### config.mk
export PLATFORM = asap7
export DESIGN_NAME = board_painter_flat
export DESIGN_NICKNAME = d
export VERILOG_FILES = /design/src/rtl/board_painter_pkg.sv /design/src/rtl/board_painter_if.sv /design/src/rtl/board_painter_frame_tick_sync.sv /design/src/rtl/board_painter.sv /design/src/flat_wrapper.sv
export SDC_FILE = /design/constraint.sdc
export NUM_CORES = 1
export LEC_CHECK = 0
export BUFFER_PORTS_ARGS = -buffer_cell BUFx2_ASAP7_75t_R
export CAP_MARGIN = 5
export CORE_ASPECT_RATIO = 1.1
export CORE_MARGIN = 1
export CORE_UTILIZATION = 45
export CORNER = BC
export DETAILED_ROUTE_END_ITERATION = 8
export MAX_ROUTING_LAYER = M5
export PLACE_DENSITY = 0.75
export SYNTH_ARGS = -nofsm -noshare
export SYNTH_HDL_FRONTEND = slang
export SYNTH_SLANG_ARGS = --single-unit
### constraint.sdc
# times in ps, capacitances in fF
create_clock -name Clk -period 470 [get_ports Clk]
set_input_delay 47 -clock Clk [delete_from_list [all_inputs] [get_ports Clk]]
set_output_delay 47 -clock Clk [all_outputs]
set_load 5 [all_outputs]
### src/rtl/board_painter_pkg.sv
// Board geometry, colour width, painter state encoding and cell addressing.
// Shared by the game logic, the board painter and the colour mapper.
package board_pkg;

  localparam int BOARD_W = 10;
  localparam int BOARD_H = 20;
  localparam int ADDR_W  = 8;
  localparam int COLOR_W = 16;

  typedef logic [6:0]      coord_t;
  typedef logic [3:0][6:0] piece_t;

  localparam coord_t X_LIM = coord_t'(BOARD_W);
  localparam coord_t Y_LIM = coord_t'(BOARD_H);

  typedef enum logic [2:0] {
    IDLE,
    SHIFT_RD,
    SHIFT_WR,
    ERASE,
    DRAW,
    DONE
  } paint_state_e;

  function automatic logic [ADDR_W-1:0] cell_addr(input coord_t x, input coord_t y);
    return ADDR_W'(y) * ADDR_W'(BOARD_W) + ADDR_W'(x);
  endfunction

endpackage

### src/rtl/board_painter_if.sv
// Board RAM port owned by the painter: one synchronous read port and the write port.
interface board_painter_if;
  import board_pkg::*;

  logic [ADDR_W-1:0]  rd_addr;
  logic [COLOR_W-1:0] rd_data;
  logic               wr_en;
  logic [ADDR_W-1:0]  wr_addr;
  logic [COLOR_W-1:0] wr_data;

  modport master (output rd_addr, wr_en, wr_addr, wr_data, input rd_data);
  modport slave  (input rd_addr, wr_en, wr_addr, wr_data, output rd_data);

endinterface

### src/rtl/board_painter_frame_tick_sync.sv
// Brings the asynchronous frame clock into Clk and emits a one-cycle tick per rising edge.
module frame_tick_sync (
  input  logic Clk,
  input  logic Reset_n,
  input  logic frame_clk,
  output logic tick_o
);

  // [0] and [1] form the synchroniser, [2] holds the previous synchronised value
  logic [2:0] sync_q;

  always_ff @(posedge Clk or negedge Reset_n) begin
    if (!Reset_n) begin
      sync_q <= '0;
    end else begin
      sync_q <= {sync_q[1:0], frame_clk};
    end
  end

  assign tick_o = sync_q[1] & ~sync_q[2];

endmodule

### src/rtl/board_painter.sv
// Per-frame board RAM writer: optional row shift for a clear, then erase of the
// previous piece squares and paint of the current ones, from an input snapshot.
module board_painter
  import board_pkg::*;
(
  input  logic               Clk,
  input  logic               Reset_n,
  input  logic               frame_clk,
  input  piece_t             blockXPos,
  input  piece_t             blockYPos,
  input  piece_t             blockXPrev,
  input  piece_t             blockYPrev,
  input  logic [COLOR_W-1:0] blockColor,
  input  logic               Clear_row,
  input  logic [3:0]         Num_rows_to_clear,
  input  coord_t             Row_to_clear,
  board_painter_if.master    ram,
  output logic               busy,
  output logic               overrun
);

  localparam logic [3:0] X_LAST = 4'(BOARD_W - 1);

  paint_state_e       state_q, start_state;
  piece_t             xpos_q, ypos_q, xprev_q, yprev_q;
  logic [COLOR_W-1:0] color_q;
  logic [3:0]         nclr_q;
  coord_t             row_q;
  logic [3:0]         x_q;
  logic [1:0]         i_q;
  logic               pending_q, overrun_q;
  logic               wr_en_q;
  logic [ADDR_W-1:0]  wr_addr_q;
  logic [COLOR_W-1:0] wr_data_q;

  logic   tick, start;
  coord_t nclr_ext, x_ext, ex, ey, dx, dy;
  logic   src_ok, next_row_src_ok, prev_none, erase_hit, erase_skip, draw_ok;

  frame_tick_sync u_sync (
    .Clk       (Clk),
    .Reset_n   (Reset_n),
    .frame_clk (frame_clk),
    .tick_o    (tick)
  );

  assign nclr_ext        = {3'b000, nclr_q};
  assign x_ext           = {3'b000, x_q};
  assign src_ok          = row_q >= nclr_ext;
  assign next_row_src_ok = (row_q - 7'd1) >= nclr_ext;

  assign ex = xprev_q[i_q];
  assign ey = yprev_q[i_q];
  assign dx = xpos_q[i_q];
  assign dy = ypos_q[i_q];

  assign prev_none  = (xprev_q == '0) && (yprev_q == '0);
  assign erase_skip = prev_none || erase_hit || (ex >= X_LIM) || (ey >= Y_LIM);
  assign draw_ok    = (dx < X_LIM) && (dy < Y_LIM);

  always_comb begin
    erase_hit = 1'b0;
    for (int j = 0; j < 4; j++) begin
      if (xpos_q[j] == ex && ypos_q[j] == ey) erase_hit = 1'b1;
    end
  end

  // First state of a job; rows that would source from above the top fill blank without a read
  always_comb begin
    start_state = ERASE;
    if (Clear_row && Num_rows_to_clear != 4'd0 && Row_to_clear < Y_LIM) begin
      start_state = (Row_to_clear >= {3'b000, Num_rows_to_clear}) ? SHIFT_RD : SHIFT_WR;
    end
  end

  assign start = (state_q == IDLE && tick) || (state_q == DONE && (tick || pending_q));

  always_ff @(posedge Clk or negedge Reset_n) begin
    if (!Reset_n) begin
      state_q   <= IDLE;
      xpos_q    <= '0;
      ypos_q    <= '0;
      xprev_q   <= '0;
      yprev_q   <= '0;
      color_q   <= '0;
      nclr_q    <= '0;
      row_q     <= '0;
      x_q       <= '0;
      i_q       <= '0;
      pending_q <= 1'b0;
      overrun_q <= 1'b0;
      wr_en_q   <= 1'b0;
      wr_addr_q <= '0;
      wr_data_q <= '0;
    end else begin
      wr_en_q <= 1'b0;
      if (tick && state_q != IDLE && state_q != DONE) begin
        if (pending_q) overrun_q <= 1'b1;
        pending_q <= 1'b1;
      end
      case (state_q)
        IDLE: ;
        SHIFT_RD: state_q <= SHIFT_WR;
        SHIFT_WR: begin
          wr_en_q   <= 1'b1;
          wr_addr_q <= cell_addr(x_ext, row_q);
          wr_data_q <= src_ok ? ram.rd_data : '0;
          if (x_q == X_LAST) begin
            x_q <= '0;
            if (row_q == '0) begin
              i_q     <= '0;
              state_q <= ERASE;
            end else begin
              row_q   <= row_q - 7'd1;
              state_q <= next_row_src_ok ? SHIFT_RD : SHIFT_WR;
            end
          end else begin
            x_q     <= x_q + 4'd1;
            state_q <= src_ok ? SHIFT_RD : SHIFT_WR;
          end
        end
        ERASE: begin
          wr_en_q   <= ~erase_skip;
          wr_addr_q <= cell_addr(ex, ey);
          wr_data_q <= '0;
          i_q       <= i_q + 2'd1;
          if (i_q == 2'd3) state_q <= DRAW;
        end
        DRAW: begin
          wr_en_q   <= draw_ok;
          wr_addr_q <= cell_addr(dx, dy);
          wr_data_q <= color_q;
          i_q       <= i_q + 2'd1;
          if (i_q == 2'd3) state_q <= DONE;
        end
        DONE: begin
          pending_q <= pending_q & tick;
          state_q   <= IDLE;
        end
        default: state_q <= IDLE;
      endcase
      if (start) begin
        xpos_q  <= blockXPos;
        ypos_q  <= blockYPos;
        xprev_q <= blockXPrev;
        yprev_q <= blockYPrev;
        color_q <= blockColor;
        nclr_q  <= Num_rows_to_clear;
        row_q   <= Row_to_clear;
        x_q     <= '0;
        i_q     <= '0;
        state_q <= start_state;
      end
    end
  end

  assign ram.rd_addr = (state_q == SHIFT_RD) ? cell_addr(x_ext, row_q - nclr_ext) : '0;
  assign ram.wr_en   = wr_en_q;
  assign ram.wr_addr = wr_addr_q;
  assign ram.wr_data = wr_data_q;
  assign busy        = (state_q != IDLE);
  assign overrun     = overrun_q;

endmodule

### src/flat_wrapper.sv
// flat-port wrapper written by rule: the top's interface ports become plain ports
module board_painter_flat import board_pkg::*;
  (Clk, Reset_n, frame_clk, blockXPos, blockYPos, blockXPrev, blockYPrev, blockColor, Clear_row, Num_rows_to_clear, Row_to_clear, busy, overrun, ram_rd_addr, ram_wr_en, ram_wr_addr, ram_wr_data, ram_rd_data);
  board_painter_if ram_i ();
  input  logic Clk;
  input  logic Reset_n;
  input  logic frame_clk;
  input  piece_t blockXPos;
  input  piece_t blockYPos;
  input  piece_t blockXPrev;
  input  piece_t blockYPrev;
  input  logic [COLOR_W-1:0] blockColor;
  input  logic Clear_row;
  input  logic [3:0] Num_rows_to_clear;
  input  coord_t Row_to_clear;
  output logic busy;
  output logic overrun;
  output wire logic [$bits(ram_i.rd_addr)-1:0] ram_rd_addr;
  output wire logic [$bits(ram_i.wr_en)-1:0] ram_wr_en;
  output wire logic [$bits(ram_i.wr_addr)-1:0] ram_wr_addr;
  output wire logic [$bits(ram_i.wr_data)-1:0] ram_wr_data;
  input wire logic [$bits(ram_i.rd_data)-1:0] ram_rd_data;
  assign ram_rd_addr = ram_i.rd_addr;
  assign ram_wr_en = ram_i.wr_en;
  assign ram_wr_addr = ram_i.wr_addr;
  assign ram_wr_data = ram_i.wr_data;
  assign ram_i.rd_data = ram_rd_data;
  board_painter u_core (.Clk(Clk), .Reset_n(Reset_n), .frame_clk(frame_clk), .blockXPos(blockXPos), .blockYPos(blockYPos), .blockXPrev(blockXPrev), .blockYPrev(blockYPrev), .blockColor(blockColor), .Clear_row(Clear_row), .Num_rows_to_clear(Num_rows_to_clear), .Row_to_clear(Row_to_clear), .ram(ram_i), .busy(busy), .overrun(overrun));
endmodule
== After elaboration in Yosys (flattened, before gate mapping) ==
Index checks and enable logic that the tools add are counted.

* Register bits: 178
* Latch bits: 0
* RAM bits: 0
* Memory bits (read-only): 0
* Input bits: 159
* Logic and storage cells: 148
* Memories: 0

* Add/sub/neg operators: 8
* $mul: 4
* Divide/modulo/power cells: 0
* Magnitude comparators: 9
* Eq/ne operators: 22
* Shift-type cells: 0
* Multiplexer cells: 40
* Bitwise gates (word level): 4
* Reduce and logical (&&, ||, !) cells: 33

{| class="wikitable"
|+ Operators with widths
! kind !! count
|-
| 7-bit binary-select mux with 2-bit select || 4
|-
| 7-bit equality test || 8
|-
| 28-bit zero test || 2
|-
| 7-bit two-way mux || 8
|-
| 16-bit case mux with 3 select lines || 1
|-
| 7-bit by 3-bit multiplier with 7-bit output, second input constant || 4
|-
| 8-bit case mux with 3 select lines || 1
|-
| 7-bit by 4-bit greater-or-equal comparator with 1-bit output || 3
|-
| 3-bit two-way mux || 6
|-
| 8-bit by 4-bit adder with 8-bit output || 2
|-
| 8-bit by 7-bit adder with 8-bit output || 2
|-
| 16-bit two-way mux || 1
|-
| 3-bit case mux with 5 select lines || 1
|-
| 7-bit by 5-bit less-than comparator with 1-bit output, second input constant || 2
|-
| 1-bit logical AND || 12
|-
| 2-bit two-way mux || 6
|-
| 4-bit two-way mux || 3
|-
| 3-bit by 1-bit != test with 1-bit output, second input constant || 4
|-
| 3-bit AND reduction || 3
|-
| 3-bit nonzero test || 3
|-
| 8-bit two-way mux || 1
|-
| 7-bit by 4-bit greater-or-equal comparator with 1-bit output, second input constant || 1
|-
| 7-bit by 5-bit greater-or-equal comparator with 1-bit output, second input constant || 1
|-
| 7-bit zero test || 1
|-
| other kinds (24) || 40
|}

== Logic depth before layout (Yosys ltp) ==
* Depth in word-level cells: 13
* Depth in mapped cells: 20
* Depth with buffers taken out: 18

== By module ==
A second synthesis with hierarchy kept.

* Cell total of the unflattened synthesis: 1221
* Area total of the unflattened synthesis: 168.472 sq um

{| class="wikitable"
|+ By module, submodules not included
! module !! instances !! cells each !! area each (sq um)
|-
| board_painter || 1 || 1214 || 167.014
|-
| frame_tick_sync || 1 || 7 || 1.458
|}

== Worst setup path before layout ==
Ideal clock, no wire load.

* Path type: register to output
* From: register u_core.row_q[0]
* To: output port ram_rd_addr[7]
* Data arrival time: 403.7 ps
* Required time: 423.0 ps
* Path slack: 19.3 ps
* Cell stages (with the launch flop): 17
* Path buffers: 1
* Cells stage by stage: DFFASRHQNx1 > BUFx2 > AND2x2 > FAx1 > INVx1 > FAx1 > XNOR2x2 > XNOR2x2 > XNOR2x2 > NOR2x1 > FAx1 > INVx1 > FAx1 > NOR2x1 > AND4x1 > OAI21x1 > OAI21x1

* Cells in the longest elaborated chain, start to end: 4

{| class="wikitable"
|+ Ends and longest elaborated chain
! item !! line !! source
|-
| start, declared || board_painter.sv:28 || <nowiki>coord_t row_q;</nowiki>
|-
| start signal, assigned || board_painter.sv:114 || <nowiki>row_q <= row_q - 7'd1;</nowiki>
|-
| start signal, assigned || board_painter.sv:149 || <nowiki>row_q <= Row_to_clear;</nowiki>
|-
| 7-bit by 4-bit subtractor with 7-bit output || board_painter.sv:157 || <nowiki>assign ram.rd_addr = (state_q == SHIFT_RD) ? cell_addr(x_ext, row_q - nclr_ext) : '0;</nowiki>
|-
| 7-bit by 3-bit multiplier with 7-bit output || board_painter_pkg.sv:26 || <nowiki>return ADDR_W'(y) * ADDR_W'(BOARD_W) + ADDR_W'(x);</nowiki>
|-
| 8-bit by 4-bit adder with 8-bit output || board_painter_pkg.sv:26 ||
|-
| 8-bit two-way mux || board_painter.sv:157 ||
|-
| end, declared || flat_wrapper.sv:18 || <nowiki>output wire logic [$bits(ram_i.rd_addr)-1:0] ram_rd_addr;</nowiki>
|}

No other way between the ends.

== Worst setup path in the final report ==
* From: register u_core.nclr_q[0]
* To: output port ram_rd_addr[7]

* Cells in the longest elaborated chain, start to end: 4

{| class="wikitable"
|+ Ends and longest elaborated chain
! item !! line !! source
|-
| start, declared || board_painter.sv:27 || <nowiki>logic [3:0] nclr_q;</nowiki>
|-
| start signal, assigned || board_painter.sv:148 || <nowiki>nclr_q <= Num_rows_to_clear;</nowiki>
|-
| 7-bit by 4-bit subtractor with 7-bit output || board_painter.sv:157 ||
|-
| 7-bit by 3-bit multiplier with 7-bit output || board_painter_pkg.sv:26 ||
|-
| 8-bit by 4-bit adder with 8-bit output || board_painter_pkg.sv:26 ||
|-
| 8-bit two-way mux || board_painter.sv:157 ||
|}

No other way between the ends.

==> reports/qor.yml <==
first_global_vias: 12200
vias: 13100
max_stage_delay_ps: 43
grt_pass1_wl_um: 6420
n_fill_cell: 1861
ys_ff_latch: 178
io_buffers: 193
reg2reg_setup_slack_ps: 41
hold_start: "blockYPrev[2]"
critPathSlowestCell: "DFFASRHQNx1"
grt_usage: 0.141
drtIter0Drc: 345
place_congestion: 0.670
cts_max_level: 4
path_clk_slew_ps: 15
worstPathMaxFanout: 6
worstPathCellList: "INVx1 > AND2x2 > FAx1 > INVx1 > FAx1 > XNOR2x2 > XNOR2x2 > BUFx4f > XNOR2x2 > XNOR2x2 > FAx1 > BUFx3 > NOR2x1 > AND4x1 > OAI21x1 > OAI21x1 > BUFx3"
synth_area_leaders: "DFFASRHQNx1 (39%), AO21x1 (8.5%), AND2x2 (5.8%)"
tns_ps: -7.23
synth_top_area_cell: "DFFASRHQNx1"
crit_top_cell: "XNOR2x2"
cts_tree: "done"
min_path_cells: 3
status: "complete, but fails checks"
fmax_ghz: 2.10
switchingPower_uw: 284
power_density_nw_per_um2: 4550
pwr-share-clk: 0.547
timing.rr.start: "u_core.i_q[0]"
required_ps: 423
setup_viol: 2
drive_gt1_frac: 0.403
ctsRootBufferMaster: "BUFx4"
synth_cell_types: 41
wl_m3_um: 2150
drv_slew: 0
arrival_ps: 428
clk_path_buf_depth: 2
nNetsFinal: 1854
holdWs_ps: 4.18
maxCapViolations: 0
leakagePower_nw: 126
grt_max_degree: 71
syn_avg_cell_area_sq_um: 0.140
numCtsBuffers: 17
firstDrtPassIters: 6
core_area_sq_um: 377
hold_viol: 0
critPathKind: "reg -> out"
post-route-period-util: 1.01
ant_nets: 0
yosysSeqAreaShare: 0.391
p_comb_frac: 0.096
wl_m4_um: 406
synth_top_area_share: 0.391
end_kind: "output pin"
rows: 75
worst_slew_pin_slew_ps: 193
die_y_um: 22.5
overflow: 0
wl_um: 4150
die_x_um: 20.7
m2_length_um: 1460
syn2layout_area_growth_pct: 21.0
rr_worst_depth: 17
n_antenna_cell: 0
insertion_delay_ps: 66
place_inst: 1704
dieArea_sq_um: 466
synth.cell_area_sq_um: 173
cts_num_sinks: 178
violations: "setup timing"
layout_setup_ws_ps: -5.45
switching_share: 0.299
place_hpwl_um: 3240
wl_per_cell_um: 2.26
io_pins: 194
syn_inst: 1237
rsz0062_at_grt: "yes"
initial_core_util: 0.458
startpoint_type: "flop"
final.setup_skew_ps: 4.98
hold_path_class: "in -> reg"
drc_errors: 0
pwr-share-seq: 0.358
max-slew-margin-rel: 0.396
routed_via_density: 7.13
instances_no_fill: 1836
min_to: "u_core.yprev_q[2]"
vdd_drop_max_mv: 2.95
ys_warn_count: 1
fin_crit_ps: 475
intPower_uw: 666
timing.rr.end: "u_core.ram.wr_addr[7]"
-- routing by layer --
layer,GRT usage,share of wire
M2,0.240,0.35
M5,0.0259,0.031
M6,-,0
M7,-,0
M3,0.234,0.52
M4,0.0260,0.098
-- placed cells by master (no fill, tap or decap), drive strengths merged, types with 34 or more instances in the layout --
master     instances
NOR2              88
BUF              339
AO21             168
TIEHI            178
INV              152
NAND2             66
AND2             114
OA21              34
OA211             40
XNOR2             60
DFFASRHQN        178
-- registers in the layout (all words and copies together) (netlist names) --
name                  flops
u_core.pending_q          1
u_core.xprev_q           28
u_core.x_q                4
u_core.ram.wr_addr        8
u_core.nclr_q             4
u_core.i_q                2
u_core.xpos_q            28
u_core.overrun            1
u_core.ram.wr_en          1
u_core.ram.wr_data       16
u_core.u_sync.sync_q      3
u_core.yprev_q           28
u_core.ypos_q            28
u_core.state_q            3
u_core.row_q              7
u_core.color_q           16
-- stage by stage --
stage                      util  total power, mW  area, sq um  setup slack (ps)
final                     0.554            0.950          209             -5.45
after detailed placement  0.517            0.423          195              35.8
after global placement    0.517            0.423          195              48.7
after floorplan               -            0.375          180              19.3
after global routing      0.554            0.978          209             -22.5
after CTS                 0.553            0.956          209             -5.00
-- power groups by stage --
stage / clock network (mW) / logic [mW] / registers (mW)
final: 0.519 / 0.0910 / 0.340
after global routing: 0.542 / 0.0963 / 0.340
after CTS: 0.524 / 0.0908 / 0.340
after detailed placement: 0 / 0.0744 / 0.349
after global placement: 0 / 0.0743 / 0.348
after floorplan: 0 / 0.0267 / 0.348
-- cell usage after synthesis, drive strengths merged --
library cell,number
OAI22,2
MAJ,5
AND2,114
AND3,21
NOR2,88
DFFASRHQN,178
FA,22
OR4,10
INV,145
OA22,3
OA222,1
OR2,11
OR5,2
XOR2,28
AOI211,17
OA21,34
OA31,3
AO21,168
OR3,29
NAND2,66
AOI21,8
BUF,77
AND5,12
AO221,2
OA211,40
AO211,12
NAND3,2
AO222,16
AO31,2
AND4,21
AOI22,8
OAI21,16
AO32,6
XNOR2,60
AO22,7
TIEHI,1
-- critical path, delay by kind of cell, from the launching register on --
family | cells | cell delay [ps]
compound gates | 2 | 17
buf+inv | 5 | 80
simple gates | 3 | 50
xor+xnor | 4 | 101
flops | 1 | 43
fa+ha+maj | 3 | 68
-- how the worst max path moves through the flow --
stage,from,endpoint,slack [ps],cells past startpoint
4_1_cts,u_core.nclr_q[0],ram_rd_addr[7],-5,18
6_report,u_core.nclr_q[0],ram_rd_addr[7],-5,17
5_1_grt,u_core.nclr_q[0],ram_rd_addr[7],-23,18
3_5_place_dp,u_core.nclr_q[0],ram_rd_addr[7],36,15
2_1_floorplan,u_core.row_q[0],ram_rd_addr[7],19,16
3_3_place_gp,u_core.nclr_q[0],ram_rd_addr[7],49,15
-- final cells by class --
type | count | area, sq um | share of cell area
clock buffer | 22 | 4.48 | 0.0214
clock inverter | 10 | 1.65 | 0.00789
inverter | 145 | 6.39 | 0.0306
multi-input combinational | 836 | 92.5 | 0.443
sequential | 178 | 67.5 | 0.323
tap | 150 | 4.37 | 0.0209
tie | 178 | 7.79 | 0.0373
timing repair buffer | 317 | 24.2 | 0.116
-- kinds of logic (layout without fill, tap and decap cells) --
logic type,Yosys count,count (layout),share of synthesized area
DFF,178,178,0.391
adders and majority gates,27,27,0.0298
other,1,178,0.000253
xor gates and xnor gates,88,88,0.0817
and+or+nand+nor,376,376,0.196
AOI/OAI and AO/OA,345,345,0.228
buffers and inverters,222,494,0.0733
-- timing repair --
action | 4_1_cts | 5_1_grt
hold buffers | 88 | 0
setup buffers | 11 | 1
pin swaps | 8 | 3
gates resized for setup | 3 | 4
hold endpoints to repair | 91 | 0
setup endpoints to repair | 3 | 3
No activity file was read; power rests on OpenSTA's default activity.
